$ cat src/rtl/seq_scan_ctrl.sv
// seq_scan_ctrl
// Serial word scanner. Accepts a W-bit word on a valid/ready handshake,
// shifts it out MSB first through an overlapping Mealy detector for the
// pattern 1010, and reports the per-word match count plus a saturating
// running total.
//
// Ports
//   clk        : sole clock, rising edge
//   reset      : asynchronous, active-high reset
//   in_valid   : requester offers a word
//   in_data    : W-bit word to scan, MSB first
//   clear_hist : taken with the word; 1 = start the detector from A
//   in_ready   : controller is idle and can take a word
//   x_out      : serial bit presented to the detector (0 outside SHIFT)
//   busy       : scan or report in progress
//   done       : one-cycle pulse, match_cnt valid
//   match_cnt  : 1010 matches found in the last scanned word
//   total_cnt  : saturating count of all matches since reset
module seq_scan_ctrl #(
    parameter int W  = 8,
    parameter int CW = 4
) (
    input  logic          clk,
    input  logic          reset,
    input  logic          in_valid,
    input  logic [W-1:0]  in_data,
    input  logic          clear_hist,
    output logic          in_ready,
    output logic          x_out,
    output logic          busy,
    output logic          done,
    output logic [CW-1:0] match_cnt,
    output logic [15:0]   total_cnt
);

    localparam int BW = $clog2(W);

    typedef enum logic [1:0] {IDLE, SHIFT, REPORT} state_t;
    typedef enum logic [1:0] {DET_A, DET_B, DET_C, DET_D} det_t;

    state_t          state_q, state_d;
    det_t            det_q, det_d;
    logic [W-1:0]    shift_q, shift_d;
    logic [BW-1:0]   bitcnt_q, bitcnt_d;
    logic [CW-1:0]   match_q, match_d;
    logic [15:0]     total_q, total_d;
    logic            xBit;
    logic            match;

    // State register; reset aborts any word in flight without a done pulse.
    always_ff @(posedge clk or posedge reset) begin
        if (reset) begin
            state_q  <= IDLE;
            det_q    <= DET_A;
            shift_q  <= '0;
            bitcnt_q <= '0;
            match_q  <= '0;
            total_q  <= '0;
        end else begin
            state_q  <= state_d;
            det_q    <= det_d;
            shift_q  <= shift_d;
            bitcnt_q <= bitcnt_d;
            match_q  <= match_d;
            total_q  <= total_d;
        end
    end

    // Serial bit and detector match are only meaningful while shifting.
    always_comb begin
        xBit  = (state_q == SHIFT) ? shift_q[W-1] : 1'b0;
        match = (state_q == SHIFT) && (det_q == DET_D) && !xBit;
    end

    // Next-state logic for controller, detector and counters.
    always_comb begin
        state_d  = state_q;
        det_d    = det_q;
        shift_d  = shift_q;
        bitcnt_d = bitcnt_q;
        match_d  = match_q;
        total_d  = total_q;

        unique case (state_q)
            IDLE: begin
                if (in_valid) begin
                    shift_d  = in_data;
                    bitcnt_d = BW'(W - 1);
                    match_d  = '0;
                    state_d  = SHIFT;
                    // Without clear_hist the detector keeps its state so a
                    // pattern straddling two words is credited to the later one.
                    if (clear_hist) begin
                        det_d = DET_A;
                    end
                end
            end
            SHIFT: begin
                unique case (det_q)
                    DET_A: det_d = xBit ? DET_B : DET_A;
                    DET_B: det_d = xBit ? DET_B : DET_C;
                    DET_C: det_d = xBit ? DET_D : DET_A;
                    DET_D: det_d = xBit ? DET_B : DET_C;
                endcase
                shift_d  = {shift_q[W-2:0], 1'b0};
                bitcnt_d = bitcnt_q - BW'(1);
                if (match) begin
                    match_d = match_q + CW'(1);
                    if (total_q != 16'hFFFF) begin
                        total_d = total_q + 16'd1;
                    end
                end
                if (bitcnt_q == '0) begin
                    state_d = REPORT;
                end
            end
            REPORT: begin
                state_d = IDLE;
            end
            default: begin
                state_d = IDLE;
            end
        endcase
    end

    // Output decode from the registered state.
    always_comb begin
        in_ready  = (state_q == IDLE);
        busy      = (state_q != IDLE);
        done      = (state_q == REPORT);
        x_out     = xBit;
        match_cnt = match_q;
        total_cnt = total_q;
    end

endmodule
$ cat config.mk
export PLATFORM = ihp-sg13g2
export DESIGN_NAME = seq_scan_ctrl
export DESIGN_NICKNAME = d
export VERILOG_FILES = /design/src/rtl/seq_scan_ctrl.sv
export SDC_FILE = /design/constraint.sdc
export NUM_CORES = 1
export LEC_CHECK = 0
export BUFFER_PORTS_ARGS = -buffer_cell sg13g2_buf_2
export CAP_MARGIN = 20
export CORE_AREA = 24 24 105 108
export CTS_CLUSTER_DIAMETER = 30
export DETAILED_ROUTE_END_ITERATION = 8
export DIE_AREA = 0 0 129 132
export PLACE_DENSITY = 0.78
export SYNTH_ARGS = -nofsm -noshare
export SYNTH_HDL_FRONTEND = slang
export SYNTH_SLANG_ARGS = --single-unit
export TNS_END_PERCENT = 100
$ cat constraint.sdc
create_clock -name clk -period 1.12 [get_ports clk]
set_clock_uncertainty 0.15 [all_clocks]
set_input_delay 0.168 -clock clk [delete_from_list [all_inputs] [get_ports clk]]
set_output_delay 0.168 -clock clk [all_outputs]
set_load 0.01 [all_outputs]
==> results.txt, run 1 <==
----------------------------------------------------
[Critical path]
  Max Fanout on Critical Path ... 6
  Critical path start-end classification ... reg -> reg
  WP data required ... 1.07 ns
  Crit start category ... flip-flop
  Endpoint type of the worst setup path ... flip-flop
  Signal arrival time at the worst endpoint ... 1.16 ns

[Global route]
  Via count of the first global-routing pass ... 1547
  First-pass GRT wire length ... 9.64 mm
  Largest net degree at the start of global routing ... 9
  Initial antenna violation count ... 0
  Total congestion overflow after global routing ... 0
  Overall Global Routing Usage ... 5.09%

[Clocking]
  CTS Buf Count ... 9
  Max H-tree Level ... 3
  Clock transition at path regs ... 0.04 ns
  Clock insertion delay at the later pin of the skew report ... 0.22 ns
  # clock sinks ... 35
  Root Buffer ... sg13g2_buf_4
  CTS tree ... done
  Clock Tree Buf Depth ... 2

[Floorplan]
  Area of the die ... 17000 sq um
  Floorplan die height ... between 100 and 150 um
  Effective utilization at floorplan ... 48.6%
  Core Area ... 6400 sq um
  Well tap count ... 0
  Number of I/O pins ... 36
  Horizontal extent of the die ... ~130 um
  Std-Cell Rows ... 21

[Timing]
  Achievable Freq ... about 830 MHz
  Period utilization ... 108%
  Hold Vio Cnt, Final ... 0
  Smallest hold slack ... between 0.02 and 0.025 ns
  Fin crit period ... ~1.2 ns
  Number of max-fanout violations in the final report ... 0
  Unrepaired setup endpoints after global routing ... yes
  Setup slack of the critical path after layout ... -0.0909 ns
  Slew headroom ... 90.2%
  Slew at the pin closest to its max-slew limit ... about 0.24 ns
  Final setup violation count ... 16
  Count of final max-slew check failures ... 0
  Setup tns final ... -0.573 ns

[Place]
  Sum of net half-perimeters after detailed placement ... about 4.7 mm
  Total of buffers placed on input and output ports ... 35
  Routability-driven placement congestion ratio ... 0.471
  Placed cell count ... 254

[Pwr]
  Largest vdd supply drop ... 7960 uV
  Standby leakage power ... 166 nW
  Power per unit of standard cell area ... 889 nW/um^2

[Synth]
  Synth Register Bits ... 35
  Post-synthesis cell area ... 3110 sq um
  Number of distinct library cells after synthesis ... 25
  Number of instances in the synthesized netlist ... 177
  Yosys warning total ... 1
  Proportion of synthesized chip area in sequential cells ... 55.1%
  Net count after synthesis ... 189
  Average cell area after synthesis ... 17.6 sq um

[Cells and area]
  Filler-free cell count of the finished design ... 276
  Final-stage net count ... between 200 and 300
  Ratio of cells with drive above 1 in the final layout ... 34.1%
  Layout overhead on the synthesized area ... 36.8%
  Number of filler instances in the final layout ... 300
  N_diodes ... 0

[Drt]
  Routed length per placed instance ... 23.7 um
  Post-Route WL ... 6.53 mm
  Length of the first detailed-routing pass in iterations ... 4
  Drt initial violations ... 98
  Antenna viol nets, final ... 0
  Number of remaining DRC errors ... 0
  Detailed-route via count ... between 1500 and 2000
  Routed via count divided by cell count ... 5.76

[Worst hold path]
  Worst min-delay path class ... in -> reg

[Run status]
  Result of the run ... finished, violations left
  Violations in the final reports ... negative setup slack

[Run]
  Count of max-cap constraint violations ... 0

----------------------------------------------------
routing by layer:
layer   share of wire (%)  wire length [um]  global-route usage (%)
Metal4                2.1               140                   0.107
Metal2                 60              3920                    13.7
Metal3                 38              2470                    7.25
Metal5                  0                 0                       0
state kept, by name, indices dropped and copies added (netlist names):
name / cells
total_cnt: 16
bitcnt_q: 3
det_q: 2
match_cnt: 4
shift_q: 8
state_q: 2
cell type report:
| cell class | instances | area, sq um | area share [%] |
|---|---|---|---|
| multi-input cells | 125 | 1370 | 32.2 |
| clock inverters | 5 | 27.2 | 0.640 |
| clock buffers | 11 | 145 | 3.41 |
| flip-flops and latches | 35 | 1740 | 40.9 |
| inverters | 11 | 67.1 | 1.58 |
| repair buffers | 89 | 905 | 21.3 |
cells in the mapped netlist (all sizes together):
cell type / instances / area [sq um]
buf: 6 / 45.4
and4: 3 / 43.5
nor2b: 5 / 45.4
xnor2: 6 / 87.1
and3: 3 / 38.1
a21o: 3 / 38.1
nor4: 4 / 65.3
inv: 11 / 59.9
mux2: 6 / 109
nand2: 15 / 109
dfrbpq: 35 / 1710
nand3b: 1 / 12.7
a21oi: 12 / 109
nor3: 5 / 52.6
or3: 1 / 14.5
nand2b: 3 / 27.2
a22oi: 14 / 152
nor2: 13 / 94.3
and2: 8 / 72.6
nand4: 6 / 65.3
o21ai: 13 / 118
nand3: 4 / 36.3
worst max-delay path, cell delays in order (launching register included):
cell and delay (ns):
sg13g2_dfrbpq_2 0.20, sg13g2_nand4_1 0.13, sg13g2_buf_1 0.11, sg13g2_nor4_2 0.09, sg13g2_buf_2 0.13, sg13g2_nand4_1 0.12, sg13g2_mux2_1 0.16
cells by family after synthesis:
kind of cell,after synthesis,share of synthesized area [%]
simple gates,71,21.8
buf+inv,17,3.38
compound gates,42,13.4
mux,6,3.50
flops,35,55.1
xor+xnor,6,2.80
worst paths after layout:
path / slack (ns) / start / to / depth (start not counted)
setup reg to reg: -0.09 / total_cnt[1] / total_cnt[11] / 6
hold reg to reg: 0.14 / shift_q[1] / shift_q[1] / 2
max in group asynchronous: 0.45 / reset / match_cnt[1] / 3
hold / removal: 0.02 / in_data[4] / shift_q[4] / 3
setup / recovery: -0.09 / total_cnt[1] / total_cnt[11] / 6
min in group asynchronous: 0.05 / reset / state_q[1] / 2
per-stage QoR:
step	area [sq um]	worst slack, ns	util, %	total power, W
final	4250	-0.0909	66.5	0.00378
after global routing	4250	-0.162	66.5	0.00397
after CTS	4120	-0.0953	64.4	0.00363
after detailed placement	3790	-0.0950	59.2	0.00293
after global placement	3790	-0.0412	59.2	0.00289
after floorplan	3140	-0.104	-	0.00261
where the power goes:
group	internal [W]	switching, W	total (W)
combinational	0.000482	0.000489	0.000971
sequential	0.00207	0.000119	0.00219
clock	0.000327	0.000299	0.000626
placed cells by master (no fill, tap or decap), types with 3 or more instances in the layout:
cell type        instances
sg13g2_nand2_1          14
sg13g2_buf_2            41
sg13g2_nor2b_1           5
sg13g2_buf_8             7
sg13g2_mux2_1            6
sg13g2_buf_1            38
sg13g2_nor3_1            3
sg13g2_o21ai_1          13
sg13g2_and2_1            8
sg13g2_nand3_1           4
sg13g2_dfrbpq_1         21
sg13g2_nand4_1           6
sg13g2_nor2_2            4
sg13g2_nor2_1            9
sg13g2_and4_1            3
sg13g2_a22oi_1          14
sg13g2_a21oi_2           5
sg13g2_xnor2_1           6
sg13g2_nor4_2            4
sg13g2_a21o_1            3
sg13g2_inv_1            14
sg13g2_buf_4            11
sg13g2_dfrbpq_2         14
sg13g2_and3_1            3
sg13g2_a21oi_1           7
timing repair:
item,in CTS,in global routing
pin swaps,13,10
endpoints found under the hold margin,2,0
cloned,0,0
endpoints found under the setup margin,23,27
setup buffers,4,3
resized for setup,19,20
hold buffers,2,0
Power figures use the tool's default switching activity.
==> run 2: changes to the inputs <==
- CORE_AREA: 24 24 105 108 -> 24 24 104 107
- CTS_BUF_LIST: not set -> sg13g2_buf_8
- DIE_AREA: 0 0 129 132 -> 0 0 128 131
- PLACE_DENSITY: 0.78 -> 0.8
==> results.txt, run 2 (synthesized netlist as in run 1, its figures left out) <==
----------------------------------------------------
[Cells and area]
  Number of flip-flops in the largest register ... 16 (unchanged)
  Area of combinational cells with multiple inputs ... 1370 sq um (+0.13%)
  Filler-free cell count of the finished design ... 278 (+0.72%)
  Sequential cell area ... 1740 sq um (unchanged)
  N_diodes ... 0 (unchanged)
  Number of filler instances in the final layout ... 291 (-3.0%)
  Most common library cell in the layout ignoring fill and taps ... sg13g2_buf_2
  Ratio of cells with drive above 1 in the final layout ... 33.8% (-0.25 points)
  Final-stage net count ... 285 (+0.71%)
  Leading cell types in the layout, fill and taps excluded ... 43 x sg13g2_buf_2, 39 x sg13g2_buf_1, 21 x sg13g2_dfrbpq_1
  Layout overhead on the synthesized area ... 39.7%

[Run status]
  Result of the run ... finished, violations left
  Violations in the final reports ... negative setup slack

[Critical path]
  Critical path start-end classification ... reg -> reg
  Endpoint type of the worst setup path ... flip-flop
  Max Fanout on Critical Path ... 6 (unchanged)
  Signal arrival time at the worst endpoint ... 1.18 ns (+0.02 ns)
  Crit start category ... flip-flop
  R2r startpoint ... total_cnt[5]
  WP data required ... 1.02 ns (-0.05 ns)
  Worst setup path startpoint ... total_cnt[5]

[Place]
  Sum of net half-perimeters after detailed placement ... 4.62 mm (-1.9%)
  Total of buffers placed on input and output ports ... 35 (unchanged)
  Routability-driven placement congestion ratio ... 0.477 (+1.1%)
  Setup slack at placement ... -0.148 ns (-0.0527 ns)
  Placed cell count ... 253 (-0.39%)

[Drt]
  Detailed-routed wire length on Metal3 ... 2.56 mm (+3.4%)
  Number of remaining DRC errors ... 0 (unchanged)
  Highest metal used ... Metal4
  Routed length per placed instance ... 24.4 um (+3.2%)
  Antenna viol nets, final ... 0 (unchanged)
  Post-Route WL ... 6.79 mm (+4.0%)
  Metal2 Routed Length ... 4.02 mm (+2.7%)
  Detailed-route via count ... 1613 (+1.4%)
  Metal4 wire len ... 212 um (+51%)
  Length of the first detailed-routing pass in iterations ... 4 (unchanged)
  Routed via count divided by cell count ... 5.80 (+0.65%)
  Drt initial violations ... 117 (+19%)

[Timing]
  Fin crit period ... 1.28 ns (+0.0676 ns)
  Final setup violation count ... 15 (-1)
  Achievable Freq ... 782 MHz (-5.3%)
  Smallest hold slack ... 0.0351 ns (+0.0151 ns)
  Slew at the pin closest to its max-slew limit ... 0.238 ns (-0.00700 ns)
  Hold Vio Cnt, Final ... 0 (unchanged)
  Setup slack of the critical path after layout ... -0.158 ns (-0.0676 ns)
  Count of final max-slew check failures ... 0 (unchanged)
  Setup tns final ... -1.26 ns (-0.687 ns)
  Unrepaired setup endpoints after global routing ... yes
  Number of max-fanout violations in the final report ... 0 (unchanged)
  Period utilization ... 114% (+6.0 points)
  Slew headroom ... 90.5% (+0.28 points)

[Clocking]
  Clock insertion delay at the later pin of the skew report ... 0.17 ns (-0.05 ns)
  Max H-tree Level ... 3 (unchanged)
  CTS Buf Count ... 9 (unchanged)
  Clock transition at path regs ... 0.03 ns (about the same)
  CTS tree ... done
  Cts-stage hold buffer count ... 0 (-2)
  Clock Tree Buf Depth ... 2 (unchanged)
  Root Buffer ... sg13g2_buf_8
  # clock sinks ... 35 (unchanged)

[Floorplan]
  Core Area ... 6330 sq um (-1.2%)
  Horizontal extent of the die ... 128 um (-0.78%)
  Number of I/O pins ... 36 (unchanged)
  Well tap count ... 0 (unchanged)
  Floorplan die height ... 131 um (-0.76%)
  Effective utilization at floorplan ... 49.2% (+0.59 points)
  Area of the die ... 16800 sq um (-1.5%)
  Std-Cell Rows ... 21 (unchanged)

[Global route]
  Overall Global Routing Usage ... 5.29% (+0.20 points)
  Largest net degree at the start of global routing ... 9 (unchanged)
  Total congestion overflow after global routing ... 0 (unchanged)
  First-pass GRT wire length ... 9.77 mm (+1.3%)
  Via count of the first global-routing pass ... 1536 (-0.71%)
  Initial antenna violation count ... 0 (unchanged)

[Pwr]
  Sequential Power Share ... 53.8% (-4.0 points)
  Power per unit of standard cell area ... 941 nW/um^2 (+5.8%)
  Internal ... 0.00312 W (+8.6%)
  Relative contribution of the clock network to total power ... 23.6% (+7.1 points)
  Standby leakage power ... 157 nW (-5.5%)
  Switching power summed over all nets ... 0.000964 W (+6.2%)
  Largest vdd supply drop ... 5230 uV (-34%)
  Switching power as a share of total power ... 23.6% (-0.40 points)
  Combinational group share of total power ... 22.6% (-3.1 points)

[Run]
  Count of max-cap constraint violations ... 0 (unchanged)

[Worst hold path]
  Worst min-delay path class ... in -> reg
  Hold Startpoint ... in_data[0]

----------------------------------------------------
[run 2: cell count changes in the layout (fill, tap and decap cells not counted)]
cell,delta
sg13g2_nor3_1,-1
sg13g2_buf_4,-10
sg13g2_buf_8,+8
sg13g2_dlygate4sd3_1,-2
sg13g2_a21oi_2,-1
sg13g2_buf_2,+2
sg13g2_inv_1,+3
sg13g2_buf_1,+1
sg13g2_buf_16,+1
sg13g2_nor3_2,+1
sg13g2_inv_4,-1
sg13g2_a21oi_1,+1
[run 2: final timing paths]
check / endpoint / slack (ns) / depth (start not counted)
hold reg to reg: shift_q[1] / 0.14 / 2
min in group asynchronous: match_cnt[2] / 0.09 / 2
max in group asynchronous: total_cnt[6] / 0.42 / 3
setup reg to reg: total_cnt[11] / -0.16 / 6
hold / removal: shift_q[0] / 0.04 / 3
setup / recovery: total_cnt[11] / -0.16 / 6
[run 2: routing by layer]
| layer | global-route usage, % | up-vias |
|---|---|---|
| Metal2 | 14.4 | 712 |
| Metal1 | - | 854 |
| Metal3 | 7.32 | 47 |
| Metal4 | 0.135 | 0 |
| Metal5 | 0 | - |
[run 2: critical path, stage by stage (launching register included)]
cell and delay, ns:
sg13g2_dfrbpq_2 0.19, sg13g2_nand4_1 0.16, sg13g2_buf_1 0.11, sg13g2_nor4_2 0.13, sg13g2_buf_2 0.13, sg13g2_nand4_1 0.14, sg13g2_mux2_1 0.16
[run 2: stage by stage]
| stage | instance area, sq um | util [%] | power, W |
|---|---|---|---|
| final | 4340 | 68.7 | 0.00409 |
| after global routing | 4340 | 68.7 | 0.00427 |
| after global placement | 3760 | 59.5 | 0.00288 |
| after detailed placement | 3760 | 59.5 | 0.00291 |
| after floorplan | 3140 | - | 0.00261 |
| after CTS | 4190 | 66.2 | 0.00398 |
[run 2: power groups by stage]
| stage | Combinational (W) | Sequential, W | Clock [W] |
|---|---|---|---|
| final | 0.000926 | 0.00220 | 0.000965 |
| after global routing | 0.00102 | 0.00222 | 0.00104 |
| after CTS | 0.000833 | 0.00218 | 0.000968 |
| after detailed placement | 0.000713 | 0.00219 | 0 |
| after global placement | 0.000701 | 0.00218 | 0 |
| after floorplan | 0.000406 | 0.00220 | 0 |
[run 2: cell type report]
cell class | count | area share [%]
Clock inverter | 7 | 0.877
Timing Repair Buffer | 91 | 21.2
Clock buffer | 9 | 4.89
Multi-Input combinational cell | 125 | 31.6
Inverter | 11 | 1.42
Sequential cell | 35 | 40.1
[run 2: what timing repair did]
item | in CTS | in global routing
endpoints found under the setup margin | 22 | 24
setup buffers | 7 | 6
gates resized for setup | 21 | 21
pin swaps | 9 | 16
